## src/rtl/term.sv

```systemverilog
// LED animation engine: synchronised buttons set the speed level, the switches pick the
// pattern, and an IR pause line freezes stepping. Seven-segment status digits are active-low.
module term #(
  parameter int unsigned TICK_DIV = 5_000_000
) (
  input  logic       clk,
  input  logic       reset,
  input  logic       up,
  input  logic       down,
  input  logic       sw1,
  input  logic       sw2,
  input  logic       sw3,
  input  logic       IRDA,
  output logic [9:0] led,
  output logic [6:0] hex0,
  output logic [6:0] hex1,
  output logic [6:0] hex2,
  output logic [6:0] hex3,
  output logic [6:0] hex4,
  output logic [6:0] hex5
);

  localparam int unsigned CW = $clog2(TICK_DIV * 8 + 1);

  typedef enum logic [1:0] {
    M_OFF    = 2'd0,
    M_RUN    = 2'd1,
    M_BOUNCE = 2'd2,
    M_FILL   = 2'd3
  } mode_e;

  logic          up_meta_q, up_sync_q, up_hist_q;
  logic          dn_meta_q, dn_sync_q, dn_hist_q;
  logic          ir_meta_q, ir_sync_q;
  logic [3:0]    level_q, level_d;
  logic [CW-1:0] cnt_q, cnt_d;
  logic [4:0]    pos_q, pos_d;
  mode_e         mode, mode_prev_q;

  logic          up_ev, dn_ev, paused;
  logic [CW-1:0] period;
  logic [4:0]    pos_last;

  always_comb begin
    if (sw1)      mode = M_RUN;
    else if (sw2) mode = M_BOUNCE;
    else if (sw3) mode = M_FILL;
    else          mode = M_OFF;
  end

  assign up_ev  = up_hist_q & ~up_sync_q;
  assign dn_ev  = dn_hist_q & ~dn_sync_q;
  assign paused = ~ir_sync_q;
  assign period = CW'(TICK_DIV * (32'd9 - 32'(level_q)));

  always_comb begin
    case (mode)
      M_RUN:    pos_last = 5'd9;
      M_BOUNCE: pos_last = 5'd17;
      M_FILL:   pos_last = 5'd10;
      default:  pos_last = 5'd0;
    endcase
  end

  always_comb begin
    level_d = level_q;
    if (up_ev && !dn_ev && level_q != 4'd8)
      level_d = level_q + 4'd1;
    else if (dn_ev && !up_ev && level_q != 4'd1)
      level_d = level_q - 4'd1;
  end

  // Mode is decoded straight from the switches so the display is valid during reset;
  // mode_prev_q only exists to spot a switch change and restart the pattern.
  always_comb begin
    cnt_d = cnt_q;
    pos_d = pos_q;
    if (mode != mode_prev_q || mode == M_OFF) begin
      cnt_d = '0;
      pos_d = '0;
    end else if (level_d != level_q) begin
      cnt_d = '0;
    end else if (!paused) begin
      if (cnt_q == period - CW'(1)) begin
        cnt_d = '0;
        pos_d = (pos_q == pos_last) ? 5'd0 : pos_q + 5'd1;
      end else begin
        cnt_d = cnt_q + CW'(1);
      end
    end
  end

  always_ff @(posedge clk or negedge reset) begin
    if (!reset) begin
      up_meta_q   <= 1'b1;
      up_sync_q   <= 1'b1;
      up_hist_q   <= 1'b1;
      dn_meta_q   <= 1'b1;
      dn_sync_q   <= 1'b1;
      dn_hist_q   <= 1'b1;
      ir_meta_q   <= 1'b1;
      ir_sync_q   <= 1'b1;
      level_q     <= 4'd4;
      cnt_q       <= '0;
      pos_q       <= '0;
      mode_prev_q <= M_OFF;
    end else begin
      up_meta_q   <= up;
      up_sync_q   <= up_meta_q;
      up_hist_q   <= up_sync_q;
      dn_meta_q   <= down;
      dn_sync_q   <= dn_meta_q;
      dn_hist_q   <= dn_sync_q;
      ir_meta_q   <= IRDA;
      ir_sync_q   <= ir_meta_q;
      level_q     <= level_d;
      cnt_q       <= cnt_d;
      pos_q       <= pos_d;
      mode_prev_q <= mode;
    end
  end

  logic [10:0] one_hot;
  assign one_hot = 11'd1 << pos_q;

  always_comb begin
    led = '0;
    case (mode)
      M_RUN:    led = one_hot[9:0];
      M_BOUNCE: led = (pos_q <= 5'd9) ? one_hot[9:0] : (10'd1 << (5'd18 - pos_q));
      M_FILL:   led = 10'(one_hot - 11'd1);
      default:  led = '0;
    endcase
  end

  function automatic logic [6:0] seg7(input logic [3:0] d);
    case (d)
      4'd0:    seg7 = 7'h40;
      4'd1:    seg7 = 7'h79;
      4'd2:    seg7 = 7'h24;
      4'd3:    seg7 = 7'h30;
      4'd4:    seg7 = 7'h19;
      4'd5:    seg7 = 7'h12;
      4'd6:    seg7 = 7'h02;
      4'd7:    seg7 = 7'h78;
      4'd8:    seg7 = 7'h00;
      4'd9:    seg7 = 7'h10;
      default: seg7 = 7'h7F;
    endcase
  endfunction

  logic [4:0] pos_mod10;
  assign pos_mod10 = (pos_q >= 5'd10) ? pos_q - 5'd10 : pos_q;

  assign hex0 = seg7(level_q);
  assign hex1 = 7'h7F;
  assign hex2 = seg7({2'b00, mode});
  assign hex3 = 7'h7F;
  assign hex4 = seg7(pos_mod10[3:0]);
  assign hex5 = paused ? 7'h0C : 7'h7F;

endmodule

```

## config.mk

```make
export PLATFORM = ihp-sg13g2
export DESIGN_NAME = term
export DESIGN_NICKNAME = d
export VERILOG_FILES = /design/src/rtl/term.sv
export SDC_FILE = /design/constraint.sdc
export NUM_CORES = 1
export LEC_CHECK = 0
export ABC_AREA = 1
export BUFFER_PORTS_ARGS = -buffer_cell sg13g2_buf_2
export CAP_MARGIN = 20
export CORE_ASPECT_RATIO = 1.5
export CORE_MARGIN = 20
export CORE_UTILIZATION = 55
export DETAILED_ROUTE_END_ITERATION = 16
export GPL_TIMING_DRIVEN = 0
export PLACE_DENSITY = 0.89
export SYNTH_ARGS = -nofsm -noshare
export SYNTH_HDL_FRONTEND = slang
export SYNTH_SLANG_ARGS = --single-unit
export TNS_END_PERCENT = 5
```

## constraint.sdc

```tcl
create_clock -name clk -period 4.4 [get_ports clk]
set_clock_uncertainty 0.2 [all_clocks]
set_input_delay 0.22 -clock clk [delete_from_list [all_inputs] [get_ports clk]]
set_output_delay 0.22 -clock clk [all_outputs]
set_load 0.02 [all_outputs]
```

==> results_dict.tcl, run 1 <==
set metrics [dict create \
    outcome "completed" \
    ant_nets 0 \
    synth_xor_area_share_pct 4.58 \
    layout.cells.non_filler 606 \
    nets 613 \
    grt-ovfl-total 0 \
    wire_per_inst_um 21.1 \
    drc_errors 0 \
    seq_area_frac_synth_pct 34.7 \
    placed_cell_areas_um2 6930 \
    antenna_violations_before_repair 0 \
    irDropWorstVdd_uv 1500 \
    synth_top_cell_by_area "dfrbpq_1" \
    pwr_density_cell_nw_per_um2 206 \
    netlist.area_leader.share_pct 34.7 \
    grt_start_max_net_pins 9 \
    post_synth_num_cell_types 35 \
    criticalPathCategory "flip-flop to flip-flop" \
    initialDrtViolationCount 285 \
    pre_cts_slack_ns 1.85 \
    initial_utilization_pct 56.5 \
    layout.cell_area.non_filler_um2 7180 \
    worst_slew_pin_slew_ns 0.321 \
    grt_pass1_vias 3312 \
    fraction_of_final_layout_cells_sized_beyond_drive_strength_1_pct 17.3 \
    chipWidth_um 128 \
    netlist_top_cells_area "dfrbpq_1 (35%), nand2_1 (9.8%), nor2_1 (8.7%)" \
    ys_seq_elements 45 \
    final_critical_path_setup_slack_ns 1.80 \
    hold_violations 0 \
    critical_path.cell_chain "buf_16, buf_1, nor2_1, nor2_2, nand2_1, nor2b_1, xnor2_1, nor2_1, nand2_1, nor2_1, nand2_1, nor2b_1, nand2_1, nand2_1, nand2_2, inv_4, buf_8, buf_1, nor2_2" \
    cts_tree "built" \
    layout.filler_cells 615 \
    worst_ep_arrival_time_ns 2.51 \
    post_synthesis_compound_gate_area_fraction_pct 8.89 \
    reg2reg_depth 19 \
    num_vias 3621 \
    final-seq-area_um2 2200 \
    critical-path-top-cell-by-count "nand2_1" \
    core_area_um2 11200 \
    die_y_um 172 \
    wl_um 12800 \
    min_delay_path_depth 0 \
    power.static_leakage_uw 0.286 \
    crit_fanout 8 \
    setup_repair_after_global_routing_missed_its_margin "no" \
    gp_congestion 0.571 \
    cts_num_sinks 45 \
    postCtsSetupBuffers 0 \
    post_synth_instance_area_um2 6340 \
    clk-insertion-delay-late_ns 0.23 \
    post-route-period-util_pct 59.2 \
    io_pins 60 \
    h-tree-depth 3 \
    dp_cells 588 \
    slew_violations 0 \
    worstPathRequired_ns 4.31 \
    syn_inst 517 \
    detail_route.first_pass.iterations 4 \
    ys_warn_count 1 \
    area_growth_syn_to_layout_pct 13.2 \
    worst_slew_margin_rel_pct 87.2 \
    startpoint_type_of_the_worst_setup_path "flip-flop" \
    critical_path.max_stage_delay_ns 0.23 \
    routed_via_density 5.98 \
    fin_tns_setup_ns 0 \
    synthSimpleGateAreaFrac_pct 39.3 \
    cts_root_buf "buf_4" \
    synth_comb_area_leader "simple AND/OR/NAND/NOR gates" \
    timing.hold.worst.class "flip-flop to flip-flop" \
    timing.max_cap.violations 0 \
    place.port_buffers 41 \
    num_antenna_cells 0 \
    grt_pass1_wl_um 20500 \
    multiInputGateArea_um2 3350 \
    number_of_max_fanout_violations_in_the_final_report 0 \
    grt_usage_pct 8.25 \
    dpl.hpwl_um 10600 \
    clk_transition_reported_paths_ns 0.05 \
    numCtsBuffers 9 \
    ys.flop_type "dfrbpq_1" \
    timing.critical_path.slowest_stage_cell "buf_1" \
    std_cell_rows 34 \
    period_minus_slack_ns 2.60 \
    mapped_avg_cell_area_um2 12.3 \
    timing.critical_path.to_type "flip-flop" \
    clk_path_buf_depth 2 \
    post_synth_mux_area_share_pct 0 \
    maxClockFrequency_mhz 384 \
    die_footprint_um2 21900 \
    tap_cell_count 0 \
    final-setup-viol-count 0 \
]
[registers in the layout (all words and copies together), names as in the netlist]
name / cells
dn_sync_q: 1
mode_prev_q: 2
up_hist_q: 1
cnt_q: 26
ir_meta_q: 1
dn_hist_q: 1
ir_sync_q: 1
up_sync_q: 1
level_q: 4
pos_q: 5
dn_meta_q: 1
up_meta_q: 1
[stage by stage]
stage,util (%),total power (uW),hold WS (ns)
3_5_place_dp,61.8,1310,-0.0158
3_3_place_gp,60.8,1280,-0.0154
5_1_grt,63.9,1560,0.0260
2_1_floorplan,-,1130,-0.0164
6_report,63.9,1480,0.0102
4_1_cts,63.9,1480,0.0140
[cells in the final DEF, fill, tap and decap left out, drive strengths merged, types with 2 or more instances in the layout]
cell	count
inv	69
and2	4
tiehi	16
buf	102
o21ai	32
nor2b	10
a21oi	25
nand4	6
and3	2
nand3	31
a21o	2
dlygate4sd3	6
dfrbpq	45
a22oi	2
nand2	101
nor2	85
nand2b	10
nor3	32
nand3b	3
xor2	2
xnor2	18
[worst max-delay path, delay by kind of cell (launching register included)]
| family | cells | cell delay, ns |
|---|---|---|
| simple gates | 13 | 1.26 |
| buf+inv | 5 | 0.71 |
| flops | 1 | 0.22 |
| xor+xnor | 1 | 0.11 |
[cell type report]
cell class | count | share of cell area, %
multi-input cells | 367 | 46.6
flip-flops and latches | 45 | 30.7
repair buffers | 62 | 8.06
plain buffers | 37 | 5.51
inverters | 66 | 5.36
clock buffers | 9 | 1.82
tie cells | 17 | 1.72
clock inverters | 3 | 0.227
[kinds of logic after synthesis]
family,count (synthesis)
simple gates,286
buf+inv,103
compound gates,61
flops,45
xor+xnor,20
other cells,2
[where the power goes]
group | internal (uW) | switching [uW] | total [uW]
registers | 590 | 20.0 | 610
clock network | 77.2 | 86.6 | 164
logic | 283 | 421 | 703
total | 949 | 527 | 1480
[layer usage]
metal / share of wire (%) / GRT usage [%] / wire [um] / vias to the layer above
Metal5: 0.094 / 0 / 12 / -
Metal4: 10 / 0.521 / 1290 / 2
Metal3: 37 / 10.6 / 4770 / 192
Metal2: 52 / 23.6 / 6690 / 1616
Metal1: - / - / - / 1811
[synth_stat cells (4+ instances only)]
cell	count
inv_2	4
nand2_2	15
dfrbpq_1	45
nand2b_1	7
nor3_2	11
nor2b_1	8
nand4_1	6
nor2_1	76
o21ai_1	32
buf_8	5
xnor2_1	18
inv_1	60
a21oi_1	25
nor2_2	9
nand2_1	86
nor3_1	21
nand3_1	31
buf_1	30
[path summary, 6_finish.rpt]
| path | startpoint | endpoint | slack [ns] |
|---|---|---|---|
| min | dn_sync_q | dn_hist_q | 0.01 |
| max in group asynchronous | reset | ir_sync_q | 3.32 |
| min in group asynchronous | reset | cnt_q[10] | 0.13 |
| min reg2reg | dn_sync_q | dn_hist_q | 0.01 |
| max | level_q[1] | cnt_q[25] | 1.80 |
| max reg2reg | level_q[1] | cnt_q[25] | 1.80 |
[repair_timing]
action	in CTS	in global routing
hold endpoints to repair	6	0
gates resized for setup	0	0
hold buffers	6	0
Note: power is estimated with default switching activity, not from simulation.
==> run 2, diff against run 1 <==
Clock period 4.4 ns to 2.6 ns, I/O delays scaled along.
==> run 2 against run 1 <==
  * Clock-buffer cell count did not move
  * Wire length up 0.74%
  * Clock power is 70% higher
  * Die area did not move
  * First-iteration DRC count decreased by 6.0%
  * Sequential cell count unchanged
  * Core utilization rose by 0.61 points
  * Power up 70%
  * Register-to-register slack got worse by 1.6 ns
  * Sequential power is 69% higher
  * Via count shrank 0.52%
  * Largest power group unchanged
==> results_dict.tcl, run 2 (synthesis gave the netlist of run 1 again) <==
set metrics [dict create \
    wire_per_inst_um 21.1 \
    cts_tree "built" \
    ant_nets 0 \
    clk_path_buf_depth 2 \
    worstSetupStartpoint "level_q[0]" \
    outcome "completed" \
    timing.critical_path.slowest_stage_cell "dfrbpq_1" \
    layout.cells.non_filler 610 \
    startpoint_type_of_the_worst_setup_path "flip-flop" \
    timing.max_cap.violations 0 \
    multiInputGateArea_um2 3350 \
    fin_tns_setup_ns 0 \
    irDropWorstVdd_uv 2550 \
    num_antenna_cells 0 \
    worstPathRequired_ns 2.51 \
    setup_repair_after_global_routing_missed_its_margin "no" \
    mostFrequentLayoutCell "nand2_1" \
    worst_ep_arrival_time_ns 2.31 \
    chipWidth_um 128 \
    antenna_violations_before_repair 0 \
    tap_cell_count 0 \
    clk_transition_reported_paths_ns 0.04 \
    postCtsSetupBuffers 0 \
    h-tree-depth 3 \
    largest_register_ff_count 26 \
    place.port_buffers 41 \
    layout.cell_area.non_filler_um2 7250 \
    pwr-share-clk_pct 11.1 \
    initial_utilization_pct 56.5 \
    post-route-period-util_pct 92.6 \
    dp_cells 588 \
    die_y_um 172 \
    detail_route.first_pass.iterations 4 \
    cts_num_sinks 45 \
    initialDrtViolationCount 268 \
    power.share.combinational_pct 47.8 \
    grt-ovfl-total 0 \
    crit_family "simple AND/OR/NAND/NOR gates" \
    timing.hold.worst.class "flip-flop to flip-flop" \
    worst-r2r-setup-slack_ns 0.19 \
    power.static_leakage_uw 0.282 \
    layout.cells.most_common_list "nand2_1 (86), nor2_1 (76), inv_1 (63), dfrbpq_1 (45)" \
    largest_registers "cnt_q: 26 flops, pos_q: 5 flops, level_q: 4 flops" \
    cell_internal_pwr_uw 1610 \
    register_containing_the_most_flip_flops_in_the_final_layout "cnt_q" \
    routed_via_density 5.90 \
    maxClockFrequency_mhz 415 \
    std_cell_rows 34 \
    area_growth_syn_to_layout_pct 14.2 \
    hold_violations 0 \
    reg2reg_depth 19 \
    grt_start_max_net_pins 9 \
    critical-path-top-cell-by-count "nand2_1" \
    p_seq_share_pct 41.2 \
    wl_um 12900 \
    worst_hold_path.endpoint "dn_hist_q" \
    grt_pass1_vias 3322 \
    num_vias 3602 \
    die_footprint_um2 21900 \
    worst_r2r_endpoint "cnt_q[21]" \
    min_delay_path_depth 0 \
    holdCritStartpoint "dn_sync_q" \
    core_area_um2 11200 \
    final-seq-area_um2 2200 \
    slew_violations 0 \
    worst_slew_pin_slew_ns 0.325 \
    power.net_switching_uw 895 \
    numCtsBuffers 9 \
    fraction_of_final_layout_cells_sized_beyond_drive_strength_1_pct 17.5 \
    period_minus_slack_ns 2.41 \
    gp_congestion 0.571 \
    number_of_max_fanout_violations_in_the_final_report 0 \
    clk-insertion-delay-late_ns 0.23 \
    final-setup-viol-count 0 \
    placed_cell_areas_um2 6930 \
    grt_usage_pct 8.28 \
    drc_errors 0 \
    worst-path-buf-inv 5 \
    nets 617 \
    critical_path.max_stage_delay_ns 0.25 \
    timing.rr.start "level_q[0]" \
    pwr_density_cell_nw_per_um2 346 \
    layout.filler_cells 613 \
    critical_path.cell_chain "buf_8, buf_1, nand3_1, nand2_1, nand2_1, nor2b_1, xnor2_1, nor2_1, nand2_1, nor2_1, nand2_1, nor2b_1, nand2_1, nand2_1, nand2_2, inv_4, buf_8, buf_2, nor3_2" \
    crit_fanout 8 \
    worst_slew_margin_rel_pct 87.0 \
    timing.critical_path.to_type "flip-flop" \
    cts_root_buf "buf_4" \
    io_pins 60 \
    dpl.hpwl_um 10600 \
    power_switching_share_pct 35.7 \
    criticalPathCategory "flip-flop to flip-flop" \
    grt_pass1_wl_um 20500 \
]
run 2: changes by cell type in the layout (fill, tap and decap cells not counted), sizes merged:
cell         previous run  this run
dlygate4sd3             6        10
run 2: how the worst max path moves through the flow:
stage	cells after the start	endpoint
global route	19	cnt_q[15]
finish	19	cnt_q[21]
CTS	19	cnt_q[15]
global placement	17	cnt_q[14]
floorplan	16	cnt_q[10]
detailed placement	19	cnt_q[25]
run 2: power by group through the flow:
stage | Sequential (uW) | Clock [uW] | Combinational (uW)
after CTS | 1030 | 287 | 1190
after detailed placement | 1040 | 0 | 1170
after global routing | 1030 | 313 | 1300
final | 1030 | 278 | 1200
after floorplan | 1040 | 0 | 874
after global placement | 1040 | 0 | 1120
run 2: timing repair:
action | CTS | global route
endpoints found under the hold margin | 8 | 0
resized for setup | 0 | 2
setup endpoints to repair | 0 | 8
hold buffers | 10 | 0
run 2: per-layer routing:
layer / wire (um) / vias up / GRT usage (%) / part of all wire [%]
Metal1: - / 1822 / - / -
Metal2: 6870 / 1596 / 23.8 / 53
Metal3: 4740 / 182 / 10.6 / 37
Metal4: 1230 / 2 / 0.521 / 9.6
Metal5: 12 / - / 0 / 0.093
run 2: metrics by stage:
step	hold WS (ns)	total power (uW)	util, %	setup slack (ns)
5_1_grt	0.0260	2650	64.6	0.00403
3_3_place_gp	-0.0154	2160	60.8	0.635
2_1_floorplan	-0.0192	1910	-	0.898
6_report	0.0102	2510	64.6	0.192
3_5_place_dp	-0.0158	2210	61.8	0.0521
4_1_cts	0.0140	2500	64.5	0.0100
run 2: area by class of cell:
cell class                      instances  share of cell area [%]
Clock inverter                          3                   0.225
Timing Repair Buffer                   66                    8.94
Sequential cell                        45                    30.4
Tie cell                               17                    1.70
Clock buffer                            9                    1.80
Multi-Input combinational cell        367                    46.2
Inverter                               66                    5.31
Buffer                                 37                    5.46
run 2: worst reg2reg max path, stage delays in order (launching register included):
cell and delay [ns]:
dfrbpq_1 0.25, buf_8 0.11, buf_1 0.18, nand3_1 0.17, nand2_1 0.07, nand2_1 0.09, nor2b_1 0.09, xnor2_1 0.10
nor2_1 0.08, nand2_1 0.07, nor2_1 0.08, nand2_1 0.07, nor2b_1 0.10, nand2_1 0.08, nand2_1 0.07, nand2_2 0.12
inv_4 0.08, buf_8 0.09, buf_2 0.15, nor3_2 0.06
==> run 3, diff against run 2 <==
--- a/config.mk
+++ b/config.mk
@@ -12,6 +12,6 @@
 export CORE_MARGIN = 20
-export CORE_UTILIZATION = 55
+export CORE_UTILIZATION = 53
 export DETAILED_ROUTE_END_ITERATION = 16
 export GPL_TIMING_DRIVEN = 0
-export PLACE_DENSITY = 0.89
+export PLACE_DENSITY = 0.9
 export SYNTH_ARGS = -nofsm -noshare
==> constraint.sdc (replaced) <==
create_clock -name clk -period 2 [get_ports clk]
set_clock_uncertainty 0.2 [all_clocks]
set_input_delay 0.2 -clock clk [delete_from_list [all_inputs] [get_ports clk]]
set_output_delay 0.2 -clock clk [all_outputs]
set_load 0.02 [all_outputs]
==> run 3 against run 2 <==
  * Global-route usage up 0.27 points
  * The run now ends with setup timing unresolved
  * Hold slack worse by 0.0015 ns
  * Clock-buffer cell count unchanged
==> results_dict.tcl, run 3 (synthesis gave the netlist of run 1 again) <==
set metrics [dict create \
    pwr_density_cell_nw_per_um2 472 \
    largest_register_ff_count 26 \
    io_pins 60 \
    cts_root_buf "buf_4" \
    layout.core_utilization_pct 67.3 \
    timing.hold.worst.class "flip-flop to flip-flop" \
    numCtsBuffers 9 \
    power.static_leakage_uw 0.277 \
    mostFrequentLayoutCell "buf_1" \
    busiest_layer "Metal2" \
    timing.rr.start "level_q[0]" \
    number_of_max_fanout_violations_in_the_final_report 0 \
    tap_cell_count 0 \
    cts_tree "built" \
    outcome "complete, but fails checks" \
    grt-ovfl-total 0 \
    fraction_of_final_layout_cells_sized_beyond_drive_strength_1_pct 23.3 \
    pre_cts_slack_ns -0.568 \
    grtUsagemetal2_pct 23.8 \
    multiInputGateArea_um2 3450 \
    hold_violations 0 \
    final-seq-area_um2 2210 \
    std_cell_rows 34 \
    min_delay_path_depth 0 \
    failed_checks "setup timing" \
    layout.filler_cells 577 \
    initial_utilization_pct 55.6 \
    worst-r2r-setup-slack_ns -0.04 \
    post-route-period-util_pct 102 \
    maxClockFrequency_mhz 491 \
    chipWidth_um 129 \
    nets 651 \
    period_minus_slack_ns 2.04 \
    timing.critical_path.to_type "flip-flop" \
    num_antenna_cells 0 \
    layout.cells.most_common_list "buf_1 (72), nand2_1 (70), nor2_1 (68), inv_1 (61), buf_2 (47)" \
    clk_transition_reported_paths_ns 0.05 \
    clk_path_buf_depth 2 \
    num_vias 3847 \
    final_critical_path_setup_slack_ns -0.0352 \
    place.port_buffers 41 \
    p_seq_share_pct 37.3 \
    die_footprint_um2 22500 \
    worstPathRequired_ns 1.91 \
    worst_hold_path.endpoint "dn_hist_q" \
    power.share.combinational_pct 52.5 \
    worst_ep_arrival_time_ns 1.94 \
    grt_usage_pct 8.55 \
    irDropWorstVdd_uv 4480 \
    h-tree-depth 3 \
    slew_violations 0 \
    antenna_violations_before_repair 0 \
    detail_route.first_pass.iterations 5 \
    holdCritStartpoint "dn_sync_q" \
    layout.cells.non_filler 644 \
    wl_um 14700 \
    power.net_switching_uw 1330 \
    gr_metal3_demand_resource_pct 10.7 \
    worst_slew_margin_rel_pct 89.8 \
    metal4_usage_pct 0.960 \
    pwr-share-clk_pct 10.2 \
    criticalPathCategory "flip-flop to flip-flop" \
    initialDrtViolationCount 310 \
    startpoint_type_of_the_worst_setup_path "flip-flop" \
    reg2reg_depth 14 \
    cell_internal_pwr_uw 2290 \
    power_switching_share_pct 36.8 \
    timing.max_cap.violations 0 \
    largest_registers "cnt_q: 26 flops, pos_q: 5 flops, level_q: 4 flops" \
    grt_start_max_net_pins 9 \
    crit_fanout 8 \
    core_area_um2 11400 \
    register_containing_the_most_flip_flops_in_the_final_layout "cnt_q" \
    wire_per_inst_um 22.8 \
    area_growth_syn_to_layout_pct 21.1 \
    drc_errors 0 \
    fin_total_pwr_uw 3630 \
    die_y_um 174 \
    grt_pass1_vias 3493 \
    dp_cells 588 \
    final-setup-viol-count 6 \
    dpl.hpwl_um 11000 \
    ant_nets 0 \
    worst_r2r_endpoint "cnt_q[17]" \
    cts_num_sinks 45 \
    routed_via_density 5.97 \
    grt_pass1_wl_um 21800 \
    gp_congestion 0.557 \
    clk-insertion-delay-late_ns 0.23 \
    worst_slew_pin_slew_ns 0.257 \
    setup_repair_after_global_routing_missed_its_margin "yes" \
]
==> run 3: changes by cell type in the layout (fill, tap and decap cells not counted), sizes merged <==
cell and delta:
buf +38, dlygate4sd3 -4
==> run 3: layout make-up <==
class	count	area share [%]
clock inverters	3	0.212
plain buffers	35	4.27
inverters	66	5.15
repair buffers	102	13.4
clock buffers	9	1.70
flip-flops and latches	45	28.8
multi-input cells	367	44.9
tie cells	17	1.61
==> run 3: worst max path at each step <==
stage                           from         to  slack, ns  cells after the start
after floorplan           level_q[1]  cnt_q[10]       0.30                     16
after global routing      level_q[1]   pos_q[4]      -0.14                     16
after CTS                 level_q[0]  cnt_q[17]      -0.03                     14
after detailed placement  level_q[1]  cnt_q[13]      -0.57                     19
final                     level_q[0]  cnt_q[17]      -0.04                     14
after global placement    level_q[3]  cnt_q[16]       0.03                     13
==> run 3: repair_timing <==
item / CTS / global route
hold buffers: 6 / 0
resized for setup: 24 / 34
cloned: 0 / 0
setup endpoints to repair: 33 / 31
pin swaps: 10 / 28
hold endpoints to repair: 6 / 0
setup buffers: 13 / 27
==> run 3: per-layer routing <==
metal	wire length, um	vias up	part of all wire [%]
Metal1	-	1896	-
Metal2	7750	1684	53
Metal3	5110	259	35
Metal4	1760	8	12
Metal5	34	-	0.23
==> run 3: critical path: stages (launching register included) <==
cell and delay, ns:
dfrbpq_2 0.22, buf_8 0.09, buf_8 0.08, nand2_2 0.05
nor2_1 0.06, o21ai_1 0.19, nor2_2 0.10, nand2_2 0.07
nand2b_2 0.08, nor3_2 0.18, and2_2 0.18, nand2_2 0.08
nor2_2 0.13, a21oi_2 0.09, nor3_2 0.11
==> run 3: metrics by stage <==
stage	TNS [ns]	hold WS, ns	area, um2
detailed placement	-7.88	-0.0158	6930
floorplan	0	-0.0164	6450
global placement	0	-0.0150	6830
CTS	-0.184	0.00932	7370
global route	-2.16	0.0191	7690
finish	-0.0956	0.00867	7690
==> run 3: power by group through the flow <==
stage / combinational, uW / sequential (uW) / clock, uW
2_1_floorplan: 1140 / 1350 / 0
3_3_place_gp: 1450 / 1350 / 0
3_5_place_dp: 1520 / 1360 / 0
4_1_cts: 1670 / 1350 / 375
5_1_grt: 2040 / 1360 / 410
6_report: 1900 / 1350 / 370
